--- config.mk ---
export PLATFORM = asap7
export DESIGN_NAME = pipe_hazard_ctrl
export DESIGN_NICKNAME = d
export VERILOG_FILES = /design/src/rtl/pipe_hazard_ctrl.sv
export SDC_FILE = /design/constraint.sdc
export NUM_CORES = 1
export LEC_CHECK = 0
export BUFFER_PORTS_ARGS = -buffer_cell BUFx2_ASAP7_75t_R
export CAP_MARGIN = 25
export CORE_ASPECT_RATIO = 1.2
export CORE_MARGIN = 1
export CORE_UTILIZATION = 42
export CORNER = WC
export DETAILED_ROUTE_END_ITERATION = 6
export PLACE_DENSITY = 0.66
export SLEW_MARGIN = 20
export SYNTH_ARGS = -nofsm -noshare
export SYNTH_HDL_FRONTEND = slang
export SYNTH_SLANG_ARGS = --single-unit
--- constraint.sdc ---
# times in ps, capacitances in fF
create_clock -name clk -period 1438 [get_ports clk]
set_clock_uncertainty 10 [all_clocks]
set_input_delay 287.6 -clock clk [delete_from_list [all_inputs] [get_ports clk]]
set_output_delay 287.6 -clock clk [all_outputs]
set_load 1 [all_outputs]
--- src/rtl/pipe_hazard_ctrl.sv ---
// Pipeline sequencer for the 5-stage core: RAW hazard detection, SRAM access
// sequencing with timeout, and branch flush scheduling across memory stalls.
module pipe_hazard_ctrl #(
  parameter int REG_W   = 4,
  parameter int TIMEOUT = 64,
  parameter int CNT_W   = 16
) (
  input  logic             clk,
  input  logic             rst,
  input  logic [REG_W-1:0] src1,
  input  logic [REG_W-1:0] src2,
  input  logic             use_src1,
  input  logic             two_src,
  input  logic             exe_wb_en,
  input  logic [REG_W-1:0] exe_dest,
  input  logic             exe_mem_r_en,
  input  logic             mem_wb_en,
  input  logic [REG_W-1:0] mem_dest,
  input  logic             fwd_en,
  input  logic             branch_taken,
  input  logic             mem_req,
  input  logic             sram_ready,
  output logic             freeze_front,
  output logic             bubble_id,
  output logic             flush_if,
  output logic             freeze_back,
  output logic             sram_start,
  output logic             mem_err,
  output logic [CNT_W-1:0] stall_cycles
);

  localparam int WC_W = $clog2(TIMEOUT) + 1;

  typedef enum logic [1:0] {
    IDLE = 2'd0,
    WAIT = 2'd1,
    DONE = 2'd2
  } state_t;

  state_t           state_r;
  state_t           state_nxt_s;
  logic [WC_W-1:0]  cnt_r;
  logic [WC_W-1:0]  cnt_nxt_s;
  logic             pend_flush_r;
  logic             mem_err_r;
  logic [CNT_W-1:0] stall_r;

  logic hazard_s;
  logic fb_s;
  logic start_s;
  logic timeout_s;
  logic branch_s;
  logic ff_s;
  logic bub_s;

  // Source-vs-destination match; with forwarding only a load in EX can stall.
  function automatic logic src_match(
    input logic [REG_W-1:0] src,
    input logic             fwd,
    input logic             ex_wb,
    input logic [REG_W-1:0] ex_dst,
    input logic             ex_ld,
    input logic             mm_wb,
    input logic [REG_W-1:0] mm_dst
  );
    logic m;
    if (fwd) begin
      m = ex_ld & (src == ex_dst);
    end else begin
      m = (ex_wb & (src == ex_dst)) | (mm_wb & (src == mm_dst));
    end
    return m;
  endfunction

  // RAW hazard on the sources the ID instruction actually reads
  always_comb begin
    hazard_s = 1'b0;
    if (use_src1 && src_match(src1, fwd_en, exe_wb_en, exe_dest, exe_mem_r_en, mem_wb_en, mem_dest)) begin
      hazard_s = 1'b1;
    end else if (two_src && src_match(src2, fwd_en, exe_wb_en, exe_dest, exe_mem_r_en, mem_wb_en, mem_dest)) begin
      hazard_s = 1'b1;
    end else begin
      hazard_s = 1'b0;
    end
  end

  // SRAM sequencer next-state and back-end freeze
  always_comb begin
    state_nxt_s = state_r;
    cnt_nxt_s   = cnt_r;
    fb_s        = 1'b0;
    start_s     = 1'b0;
    timeout_s   = 1'b0;
    case (state_r)
      IDLE: begin
        if (mem_req) begin
          start_s     = 1'b1;
          fb_s        = 1'b1;
          state_nxt_s = WAIT;
          cnt_nxt_s   = {WC_W{1'b0}};
        end else begin
          state_nxt_s = IDLE;
        end
      end
      WAIT: begin
        fb_s      = 1'b1;
        cnt_nxt_s = cnt_r + WC_W'(1);
        if (sram_ready) begin
          state_nxt_s = DONE;
        end else if (cnt_r == WC_W'(TIMEOUT - 1)) begin
          timeout_s   = 1'b1;
          state_nxt_s = DONE;
        end else begin
          state_nxt_s = WAIT;
        end
      end
      // Result is consumed here; a new request waits for IDLE.
      DONE: begin
        state_nxt_s = IDLE;
      end
      default: begin
        state_nxt_s = IDLE;
      end
    endcase
  end

  // Branch overrides hazard; a branch seen during a memory stall is deferred
  always_comb begin
    branch_s = (branch_taken | pend_flush_r) & ~fb_s;
    ff_s     = fb_s | (hazard_s & ~branch_s);
    bub_s    = (hazard_s & ~fb_s) | branch_s;
  end

  // Sequencer, deferred flush, error flag and stall counter state
  always_ff @(posedge clk or posedge rst) begin
    if (rst) begin
      state_r      <= IDLE;
      cnt_r        <= {WC_W{1'b0}};
      pend_flush_r <= 1'b0;
      mem_err_r    <= 1'b0;
      stall_r      <= {CNT_W{1'b0}};
    end else begin
      state_r <= state_nxt_s;
      cnt_r   <= cnt_nxt_s;
      if (branch_s) begin
        pend_flush_r <= 1'b0;
      end else if (branch_taken && fb_s) begin
        pend_flush_r <= 1'b1;
      end else begin
        pend_flush_r <= pend_flush_r;
      end
      if (timeout_s) begin
        mem_err_r <= 1'b1;
      end else begin
        mem_err_r <= mem_err_r;
      end
      if (ff_s && (stall_r != {CNT_W{1'b1}})) begin
        stall_r <= stall_r + CNT_W'(1);
      end else begin
        stall_r <= stall_r;
      end
    end
  end

  assign freeze_front = ff_s & ~rst;
  assign bubble_id    = bub_s & ~rst;
  assign flush_if     = branch_s & ~rst;
  assign freeze_back  = fb_s & ~rst;
  assign sram_start   = start_s & ~rst;
  assign mem_err      = mem_err_r;
  assign stall_cycles = stall_r;

endmodule

==> results of run 1 <==
## power breakdown
group	internal (W)	switching [W]
clock	0.00000222	0.00000485
combinational	0.0000153	0.0000123
sequential	0.0000213	0.00000501
total	0.0000388	0.0000222
## final timing paths
kind,start,endpoint,slack [ps],cells after the start
setup / recovery,src2[0],freeze_front,473,8
hold / removal,stall_cycles[12],stall_cycles[12],79,1
setup reg to reg,stall_cycles[0],stall_cycles[13],851,7
hold reg to reg,stall_cycles[12],stall_cycles[12],79,1
max in group asynchronous,rst,stall_cycles[13],1127,2
min in group asynchronous,rst,cnt_r[2],240,2
## cell type report
class / instances / area (um^2) / share of cell area
tap: 62 / 1.808 / 0.05709
timing repair buffer: 48 / 3.499 / 0.1105
inverter: 26 / 1.152 / 0.03637
sequential: 27 / 10.24 / 0.3232
tie: 27 / 1.181 / 0.03729
multi-input combinational: 121 / 13.50 / 0.4263
clock buffer: 4 / 0.2916 / 0.009208
## cell families after synthesis
group,Yosys count,share of synthesized area
xor+xnor,27,0.1729
compound gates,27,0.1076
simple gates,67,0.2551
flops,27,0.4060
other cells,1,0.001735
buf+inv,30,0.05668
## cell usage after synthesis
library cell	count	share of area
AND5x1_ASAP7_75t_R	1	0.0046
DFFASRHQNx1_ASAP7_75t_R	27	0.41
OR2x2_ASAP7_75t_R	1	0.0035
AND3x1_ASAP7_75t_R	9	0.031
AOI21x1_ASAP7_75t_R	3	0.014
TIEHIx1_ASAP7_75t_R	1	0.0017
AND4x1_ASAP7_75t_R	7	0.028
OA21x2_ASAP7_75t_R	8	0.032
AO32x1_ASAP7_75t_R	1	0.0046
OR2x4_ASAP7_75t_R	1	0.0046
AND2x2_ASAP7_75t_R	10	0.035
XNOR2x1_ASAP7_75t_R	2	0.014
OR4x1_ASAP7_75t_R	4	0.016
AO21x1_ASAP7_75t_R	11	0.038
OR4x2_ASAP7_75t_R	3	0.014
NAND2x1_ASAP7_75t_R	6	0.021
OR5x2_ASAP7_75t_R	2	0.010
NOR3x1_ASAP7_75t_R	2	0.013
OR3x1_ASAP7_75t_R	10	0.035
OAI21x1_ASAP7_75t_R	3	0.014
NOR2x1_ASAP7_75t_R	10	0.035
BUFx2_ASAP7_75t_R	4	0.012
INVx1_ASAP7_75t_R	26	0.045
AND4x2_ASAP7_75t_R	1	0.0046
OA211x2_ASAP7_75t_R	1	0.0046
XNOR2x2_ASAP7_75t_R	25	0.16
## metrics by stage
| stage | utilization | total power [W] | std cells | area [um^2] |
|---|---|---|---|---|
| CTS | 0.5390 | 0.00006189 | 315 | 31.67 |
| global placement | 0.5340 | 0.00005488 | 311 | 31.38 |
| finish | 0.5390 | 0.00006132 | 315 | 31.67 |
| global route | 0.5390 | 0.00006429 | 315 | 31.67 |
| detailed placement | 0.5340 | 0.00005503 | 311 | 31.38 |
| floorplan | - | 0.00004831 | 205 | 26.35 |
## metal layers
metal,up-vias,share of wire,track usage
M4,33,0.071,0.01970
M6,0,0,0
M3,94,0.48,0.1253
M5,0,0.077,0.03034
M2,963,0.37,0.1373
M7,-,0,0
M1,712,-,-
## worst register-to-register path, stage by stage, from the launching register on
cell and delay (ps):
DFFASRHQNx1_ASAP7_75t_R 129, OR3x1_ASAP7_75t_R 68, OR4x2_ASAP7_75t_R 85, OR4x2_ASAP7_75t_R 90, OR3x1_ASAP7_75t_R 62, NOR2x1_ASAP7_75t_R 24, AND4x2_ASAP7_75t_R 57, XNOR2x1_ASAP7_75t_R 33
## sequential cells by signal (all words and copies together) (netlist names)
name          count
stall_cycles     16
state_r           2
pend_flush_r      1
mem_err           1
cnt_r             7
==> impl_metrics.py, run 1 <==
metrics = {
    "outcome": {
        "run_status": "completed",
    },
    "worst_setup_path": {
        "critPathArrivalTime_ps": 667,
        "critical_path.max_fanout": 12,
        "worstPathCellList": "BUFx2 > XNOR2x2 > AND3x1 > AND5x1 > OR4x1 > AO21x1 > AND2x2 > BUFx2",
        "critical_path.max_stage_delay_ps": 87,
        "crit_type": "in -> out",
        "timing.critical_path.mode_cell": "BUFx2_ASAP7_75t_R",
        "critical_path_buf_inv_count": 2,
        "critPathLaunchType": "input pin",
        "cp_top_family": "simple AND/OR/NAND/NOR gates",
        "crit_required_ps": 1140,
        "worst_setup_end_kind": "primary output",
        "cpMaxStageDelayCell": "AO21x1_ASAP7_75t_R",
    },
    "floorplan": {
        "floorplan.rows": 31,
        "fp.dieH_um": 10.49,
        "io-pin-count": 49,
        "initial_core_util": 0.4290,
        "width_of_the_chip_um": 9.072,
        "design.core.area_um2": 58.76,
        "die_area_um2": 95.13,
    },
    "placed_design": {
        "hpwlAfterDp_um": 371.1,
        "post-place-ws_ps": 473.2,
        "place.gp.congestion": 0.5382,
        "buffer_ports.inserted": 48,
    },
    "route": {
        "drt_iter0_markers": 40,
        "detail_route.wirelength.m2_um": 166,
        "drtPass1Iterations": 3,
        "wl_per_cell_um": 1.435,
        "m3_wirelength_um": 217,
        "routed_wirelength_um": 452,
        "m4WireLength_um": 32,
        "viasPerCell": 5.721,
        "final_antenna_net_count": 0,
        "dr_total_vias": 1802,
        "post-route-drc-count": 0,
    },
    "clocking": {
        "clkSinkCount": 27,
        "cts_post_setup_buffers_inserted": 0,
        "worstSkewPairLatency_ps": 74,
        "h-tree-depth": 1,
        "cts_buffers": 3,
        "post_cts.resized_instances": 0,
        "tritoncts": "done",
        "clock_path_buffers": 2,
        "cts_root_buf": "BUFx2_ASAP7_75t_R",
        "clk_pin_slew_worst_paths_ps": 66,
        "cts_hold_buffers": 0,
    },
    "timing": {
        "slew-limit-headroom": 0.3764,
        "grt_setup_unrepaired": "no",
        "final_period_minus_worst_setup_slack_ps": 965.0,
        "period_share": 0.6711,
        "clock.fmax_mhz": 1036,
        "report.final.slew_viol_count": 0,
        "pin_slew_with_the_least_headroom_to_its_limit_ps": 199.6,
        "final-hold-violation-count": 0,
        "post-route-worst-setup-slack_ps": 473.0,
        "setup-tns-final_ps": 0,
        "fin_hold_ws_ps": 78.86,
        "report.final.setup_viol": 0,
    },
    "yosys": {
        "syn_inst": 179,
        "ys_ff_latch": 27,
        "post_synth_instance_area_um2": 25.21,
        "synth_sequential_area_ratio": 0.4060,
        "synth-warning-count": 1,
        "synth.avg_cell_area_um2": 0.1408,
        "synthDistinctLibCells": 26,
    },
    "grt": {
        "grtUsageTotal": 0.06373,
        "global_route_wire_length_before_repair_um": 788,
        "grt_max_degree": 33,
        "grt-ovfl-total": 0,
        "via_count_of_the_first_global_routing_pass": 1840,
    },
    "final_layout": {
        "area_delta_synth_final_pct": 25.62,
        "filler_cell_count": 326,
        "final_common_cell": "BUFx2_ASAP7_75t_R",
        "antennaDiodeCount": 0,
        "final_layout_size_suffix_gt1_frac": 0.4150,
        "nNetsFinal": 281,
        "most-common-layout-cells": "BUFx2_ASAP7_75t_R (52), DFFASRHQNx1_ASAP7_75t_R (27), TIEHIx1_ASAP7_75t_R (27), INVx1_ASAP7_75t_R (25), XNOR2x2_ASAP7_75t_R (25)",
    },
    "power_and_ir_drop": {
        "ir_drop_uv": 571.8,
        "static-leakage-power_nw": 307.8,
        "p_per_area_mw_per_mm2": 1936,
    },
    "job": {
        "cap_viol_max_count": 0,
    },
    "worst_hold_path": {
        "worst_min_path_class": "reg -> reg",
    },
}
Power figures use the tool's default switching activity.
==> inputs of run 2 (changes only) <==
--- a/config.mk
+++ b/config.mk
@@ -5,6 +5,7 @@
 export SDC_FILE = /design/constraint.sdc
 export NUM_CORES = 1
 export LEC_CHECK = 0
+export ABC_AREA = 1
 export BUFFER_PORTS_ARGS = -buffer_cell BUFx2_ASAP7_75t_R
 export CAP_MARGIN = 25
 export CORE_ASPECT_RATIO = 1.2
@@ -12,7 +13,6 @@
 export CORE_UTILIZATION = 42
 export CORNER = WC
 export DETAILED_ROUTE_END_ITERATION = 6
-export PLACE_DENSITY = 0.66
 export SLEW_MARGIN = 20
 export SYNTH_ARGS = -nofsm -noshare
 export SYNTH_HDL_FRONTEND = slang
==> constraint.sdc (replaced) <==
# times in ps, capacitances in fF
create_clock -name clk -period 915 [get_ports clk]
set_clock_uncertainty 10 [all_clocks]
set_input_delay 183 -clock clk [delete_from_list [all_inputs] [get_ports clk]]
set_output_delay 183 -clock clk [all_outputs]
set_load 1 [all_outputs]
==> run 2 against run 1 <==
Effect of this change: core utilization decreased by 3.5 points; via count increased by 13%; non-clock buffer count increased by 1.
==> impl_metrics.py, run 2 <==
metrics = {
    "clocking": {
        "tritoncts": "done",
        "clk_pin_slew_worst_paths_ps": 79,
        "post_cts.resized_instances": 0,
        "clock_path_buffers": 2,
        "cts_root_buf": "BUFx2_ASAP7_75t_R",
        "cts_hold_buffers": 0,
        "cts_buffers": 3,
        "cts_post_setup_buffers_inserted": 0,
        "clkSinkCount": 27,
        "h-tree-depth": 1,
        "worstSkewPairLatency_ps": 81,
    },
    "final_layout": {
        "multi_input_comb_area_um2": 20.67,
        "area_delta_synth_final_pct": 17.51,
        "final_layout_size_suffix_gt1_frac": 0.3387,
        "antennaDiodeCount": 0,
        "register_area_um2": 10.24,
        "most-common-layout-cells": "BUFx2_ASAP7_75t_R (52), INVx1_ASAP7_75t_R (39), OAI21x1_ASAP7_75t_R (36), DFFASRHQNx1_ASAP7_75t_R (27), TIEHIx1_ASAP7_75t_R (27)",
        "filler_cell_count": 469,
        "final_common_cell": "BUFx2_ASAP7_75t_R",
        "largest_reg_flops": 16,
        "nNetsFinal": 341,
    },
    "worst_setup_path": {
        "worstPathCellList": "AND2x2 > NOR2x1 > INVx1 > AOI21x1 > NOR2x1 > BUFx2",
        "cpMaxStageDelayCell": "DFFASRHQNx1_ASAP7_75t_R",
        "crit_type": "reg -> out",
        "critical_path_buf_inv_count": 2,
        "critical_path.max_fanout": 11,
        "worst_setup_end_kind": "primary output",
        "crit_required_ps": 722,
        "critPathLaunchType": "flop",
        "cp_top_family": "simple AND/OR/NAND/NOR gates",
        "critPathArrivalTime_ps": 456,
        "critical_path.max_stage_delay_ps": 116,
        "timing.critical_path.mode_cell": "NOR2x1_ASAP7_75t_R",
    },
    "timing": {
        "clock.fmax_mhz": 1542,
        "pin_slew_with_the_least_headroom_to_its_limit_ps": 197.6,
        "final-hold-violation-count": 0,
        "slew-limit-headroom": 0.3825,
        "report.final.setup_viol": 0,
        "grt_setup_unrepaired": "no",
        "report.final.slew_viol_count": 0,
        "period_share": 0.7090,
        "setup-tns-final_ps": 0,
        "post-route-worst-setup-slack_ps": 266.3,
        "final_period_minus_worst_setup_slack_ps": 648.7,
    },
    "route": {
        "final_antenna_net_count": 0,
        "post-route-drc-count": 0,
        "drt_iter0_markers": 22,
        "wl_per_cell_um": 1.366,
        "routed_wirelength_um": 526,
        "viasPerCell": 5.306,
        "drtPass1Iterations": 3,
        "dr_total_vias": 2043,
    },
    "grt": {
        "grt_max_degree": 30,
        "grt-ovfl-total": 0,
        "grtUsageTotal": 0.05861,
        "global_route_wire_length_before_repair_um": 908,
        "via_count_of_the_first_global_routing_pass": 2170,
    },
    "power_and_ir_drop": {
        "p_per_area_mw_per_mm2": 2399,
        "final_total_power_w": 0.00009648,
        "static-leakage-power_nw": 393.6,
        "ir_drop_uv": 640.5,
    },
    "yosys": {
        "post_synth_instance_area_um2": 34.22,
        "synth_sequential_area_ratio": 0.2991,
        "synth-warning-count": 1,
        "ys_dominant_reg_cell": "DFFASRHQNx1_ASAP7_75t_R",
        "synth_async_sr_flop_share": 1.000,
        "synth_common_cells": "INVx1_ASAP7_75t_R (40), OAI21x1_ASAP7_75t_R (36), DFFASRHQNx1_ASAP7_75t_R (27), NOR2x1_ASAP7_75t_R (24), XOR2x2_ASAP7_75t_R (22)",
        "synth_top_area_share": 0.2991,
        "netlist_top_cells_area": "DFFASRHQNx1_ASAP7_75t_R (30%), OAI21x1_ASAP7_75t_R (12%), XOR2x2_ASAP7_75t_R (10%)",
        "synth.avg_cell_area_um2": 0.1408,
        "yosys.area.top_type": "DFFASRHQNx1_ASAP7_75t_R",
        "post-synth-top-count-cell": "INVx1_ASAP7_75t_R",
        "synthDistinctLibCells": 28,
        "syn_inst": 243,
        "ys_ff_latch": 27,
    },
    "placed_design": {
        "post-place-ws_ps": 283.1,
        "hpwlAfterDp_um": 437.7,
        "buffer_ports.inserted": 48,
        "place.gp.congestion": 0.5089,
    },
    "job": {
        "cap_viol_max_count": 0,
    },
    "floorplan": {
        "floorplan.rows": 36,
        "design.core.area_um2": 79.78,
        "width_of_the_chip_um": 10.24,
        "initial_core_util": 0.4289,
        "fp.dieH_um": 11.89,
        "die_area_um2": 121.7,
        "io-pin-count": 49,
    },
    "outcome": {
        "run_status": "completed",
    },
    "worst_hold_path": {
        "worst_min_path_class": "reg -> reg",
    },
}
-- run 2: cell type report --
cell class / instances / area share
clock buffer: 3 / 0.005439
clock inverter: 1 / 0.002175
inverter: 44 / 0.05330
multi-input combinational: 162 / 0.5141
sequential: 27 / 0.2545
tap: 72 / 0.05221
tie: 27 / 0.02937
timing repair buffer: 49 / 0.08883
-- run 2: per-stage QoR --
step	instances	hold WS, ps	cell area (um^2)	utilization
2_1_floorplan	269	74.77	35.36	-
3_3_place_gp	381	82.09	39.91	0.5002
3_5_place_dp	381	81.60	39.91	0.5002
4_1_cts	385	78.89	40.21	0.5040
5_1_grt	385	81.49	40.21	0.5040
6_report	385	77.58	40.21	0.5040
-- run 2: logic make-up (layout without fill, tap and decap cells) --
family,count (synthesis),after routing,share of synthesized area
other cells,1,27,0.001278
simple gates,75,75,0.2671
xor+xnor,34,34,0.1636
flops,27,27,0.2991
buf+inv,53,97,0.09544
compound gates,53,53,0.1734
-- run 2: routing by layer --
metal | vias to the layer above | global-route usage | wire [um] | part of all wire
M6 | 0 | 0 | 0 | 0
M5 | 0 | 0.02144 | 25 | 0.048
M3 | 74 | 0.1311 | 278 | 0.53
M7 | - | 0 | 0 | 0
M1 | 843 | - | - | -
M2 | 1098 | 0.1093 | 182 | 0.35
M4 | 28 | 0.02239 | 40 | 0.076
-- run 2: report_power, final --
group	total, W	internal, W	switching, W
combinational	0.0000502	0.0000210	0.0000288
clock	0.0000118	0.00000316	0.00000866
sequential	0.0000345	0.0000266	0.00000782
total	0.0000965	0.0000508	0.0000453
-- run 2: path summary, 6_finish.rpt --
path / from / endpoint / slack (ps) / depth (start not counted)
worst min register to register: stall_cycles[15] / stall_cycles[15] / 78 / 1
worst max-delay path: state_r[1] / freeze_front / 266 / 6
max in group asynchronous: rst / stall_cycles[4] / 702 / 2
min in group asynchronous: rst / cnt_r[3] / 136 / 2
worst max register to register: state_r[1] / stall_cycles[5] / 401 / 7
worst min-delay path: stall_cycles[15] / stall_cycles[15] / 78 / 1
==> inputs of run 3 (changes only) <==
==> constraint.sdc (replaced) <==
# times in ps, capacitances in fF
create_clock -name clk -period 650 [get_ports clk]
set_clock_uncertainty 10 [all_clocks]
set_input_delay 130 -clock clk [delete_from_list [all_inputs] [get_ports clk]]
set_output_delay 130 -clock clk [all_outputs]
set_load 1 [all_outputs]
==> run 3 against run 2 <==
Effect of this change: core utilization rose by 0.073 points; count of clock-buffer cells in the layout up 1; setup slack worse by 200 ps; die area is the same; via count increased by 1.3%; global-route usage increased by 0.15 points; critical path depth did not move; sequential power up 41%; sequential share of layout area barely moved; largest cell class unchanged.
==> impl_metrics.py, run 3 (synthesis gave the netlist of run 2 again) <==
metrics = {
    "route": {
        "dr_total_vias": 2070,
        "drtPass1Iterations": 2,
        "wl_per_cell_um": 1.373,
        "post-route-drc-count": 0,
        "final_antenna_net_count": 0,
        "routed_wirelength_um": 530,
        "viasPerCell": 5.363,
        "drt_iter0_markers": 22,
    },
    "timing": {
        "pin_slew_with_the_least_headroom_to_its_limit_ps": 143.4,
        "final-hold-violation-count": 0,
        "clock.fmax_mhz": 1714,
        "grt_setup_unrepaired": "no",
        "report.final.slew_viol_count": 0,
        "post-route-worst-setup-slack_ps": 66.47,
        "period_share": 0.8977,
        "setup-tns-final_ps": 0,
        "fin_hold_ws_ps": 68.95,
        "slew-limit-headroom": 0.5520,
        "final_period_minus_worst_setup_slack_ps": 583.5,
        "report.final.setup_viol": 0,
    },
    "worst_hold_path": {
        "hold_start": "sram_ready",
        "whs_path_depth": 2,
        "worst_min_path_class": "in -> reg",
        "min_to": "state_r[1]",
    },
    "final_layout": {
        "filler_cell_count": 473,
        "multi_input_comb_area_um2": 20.67,
        "final_common_cell": "BUFx2_ASAP7_75t_R",
        "nNetsFinal": 342,
        "largest_reg_flops": 16,
        "register_area_um2": 10.24,
        "final_design_area_no_fill_um2": 40.27,
        "final_layout_size_suffix_gt1_frac": 0.3408,
        "most-common-layout-cells": "BUFx2_ASAP7_75t_R (54), INVx1_ASAP7_75t_R (39), OAI21x1_ASAP7_75t_R (36), DFFASRHQNx1_ASAP7_75t_R (27), TIEHIx1_ASAP7_75t_R (27)",
        "area_delta_synth_final_pct": 17.68,
        "antennaDiodeCount": 0,
    },
    "floorplan": {
        "initial_core_util": 0.4289,
        "width_of_the_chip_um": 10.24,
        "floorplan.rows": 36,
        "fp.dieH_um": 11.89,
        "design.core.area_um2": 79.78,
        "die_area_um2": 121.7,
        "io-pin-count": 49,
    },
    "placed_design": {
        "hpwlAfterDp_um": 451.9,
        "place.gp.congestion": 0.5227,
        "buffer_ports.inserted": 48,
        "post-place-ws_ps": 121.2,
        "placed_area_um2": 39.98,
    },
    "grt": {
        "global_route_wire_length_before_repair_um": 935,
        "grt-ovfl-total": 0,
        "grt_use_m2": 0.1196,
        "grt_busiest_layer": "M3",
        "grt.m3_usage": 0.1314,
        "grt_max_degree": 21,
        "via_count_of_the_first_global_routing_pass": 2166,
        "grtUsageTotal": 0.06010,
        "groute.layer.m4.usage": 0.02136,
    },
    "clocking": {
        "cts_post_setup_buffers_inserted": 0,
        "cts_buffers": 3,
        "worstSkewPairLatency_ps": 76,
        "h-tree-depth": 1,
        "cts_hold_buffers": 0,
        "cts_root_buf": "BUFx2_ASAP7_75t_R",
        "clock_path_buffers": 2,
        "tritoncts": "done",
        "post_cts.resized_instances": 0,
        "clk_pin_slew_worst_paths_ps": 70,
        "clkSinkCount": 27,
    },
    "worst_setup_path": {
        "critical_path.reg2reg.endpoint": "stall_cycles[7]",
        "critPathLaunchType": "flop",
        "crit_required_ps": 510,
        "crit_type": "reg -> out",
        "timing.critical_path.mode_cell": "NOR2x1_ASAP7_75t_R",
        "timing.rr.start": "stall_cycles[0]",
        "critPathArrivalTime_ps": 444,
        "cp_top_family": "simple AND/OR/NAND/NOR gates",
        "critical_path.max_stage_delay_ps": 113,
        "worst_setup_end_kind": "primary output",
        "critical_path.max_fanout": 11,
        "rrSetupSlack_ps": 145,
        "critical_path_buf_inv_count": 2,
        "ff2ff_path_depth": 8,
        "worstPathCellList": "AND2x2 > NOR2x1 > INVx1 > AOI21x1 > NOR2x1 > BUFx2",
        "cpMaxStageDelayCell": "DFFASRHQNx1_ASAP7_75t_R",
    },
    "power_and_ir_drop": {
        "p_per_area_mw_per_mm2": 3351,
        "ir_drop_uv": 913.9,
        "static-leakage-power_nw": 394.1,
        "final_total_power_w": 0.0001350,
    },
    "job": {
        "cap_viol_max_count": 0,
    },
    "outcome": {
        "run_status": "completed",
    },
}
-- run 3: how the worst max path moves through the flow --
stage,start,end,slack [ps],depth (start not counted)
6_report,state_r[1],freeze_front,66,6
5_1_grt,state_r[0],freeze_front,29,7
4_1_cts,state_r[1],freeze_front,57,6
3_5_place_dp,mem_dest[1],freeze_front,121,9
3_3_place_gp,mem_dest[1],freeze_front,122,9
2_1_floorplan,src1[0],freeze_front,113,8
-- run 3: power breakdown --
group / total [W] / internal (W) / leakage, nW / switching [W]
sequential: 0.0000486 / 0.0000374 / 54.1 / 0.0000111
clock: 0.0000159 / 0.00000490 / 3.77 / 0.0000110
combinational: 0.0000704 / 0.0000297 / 336 / 0.0000404
total: 0.000135 / 0.0000720 / 394 / 0.0000626
-- run 3: per-stage QoR --
stage                     cells    util
after floorplan             269       -
after global placement      382  0.5011
after detailed placement    382  0.5011
after CTS                   386  0.5048
after global routing        386  0.5048
final                       386  0.5048
-- run 3: worst reg2reg max path, stage by stage (launching register included) --
cell and delay, ps:
DFFASRHQNx1_ASAP7_75t_R 152, NOR2x2_ASAP7_75t_R 52, NAND3x2_ASAP7_75t_R 38, NOR3x2_ASAP7_75t_R 33, NAND3x2_ASAP7_75t_R 38, NOR2x2_ASAP7_75t_R 31, NAND3x2_ASAP7_75t_R 31, NAND2x2_ASAP7_75t_R 57
OAI21x1_ASAP7_75t_R 35
-- run 3: metal layers --
layer / vias up / wire length (um)
M4: 28 / 39
M2: 1120 / 184
M7: - / 0
M1: 846 / -
M6: 0 / 0
M3: 76 / 281
M5: 0 / 25
-- run 3: layout make-up --
cell class / instances / share of cell area
tie: 27 / 0.02933
clock buffer: 4 / 0.007241
multi-input combinational: 162 / 0.5134
tap: 72 / 0.05214
sequential: 27 / 0.2542
timing repair buffer: 50 / 0.09051
inverter: 44 / 0.05322
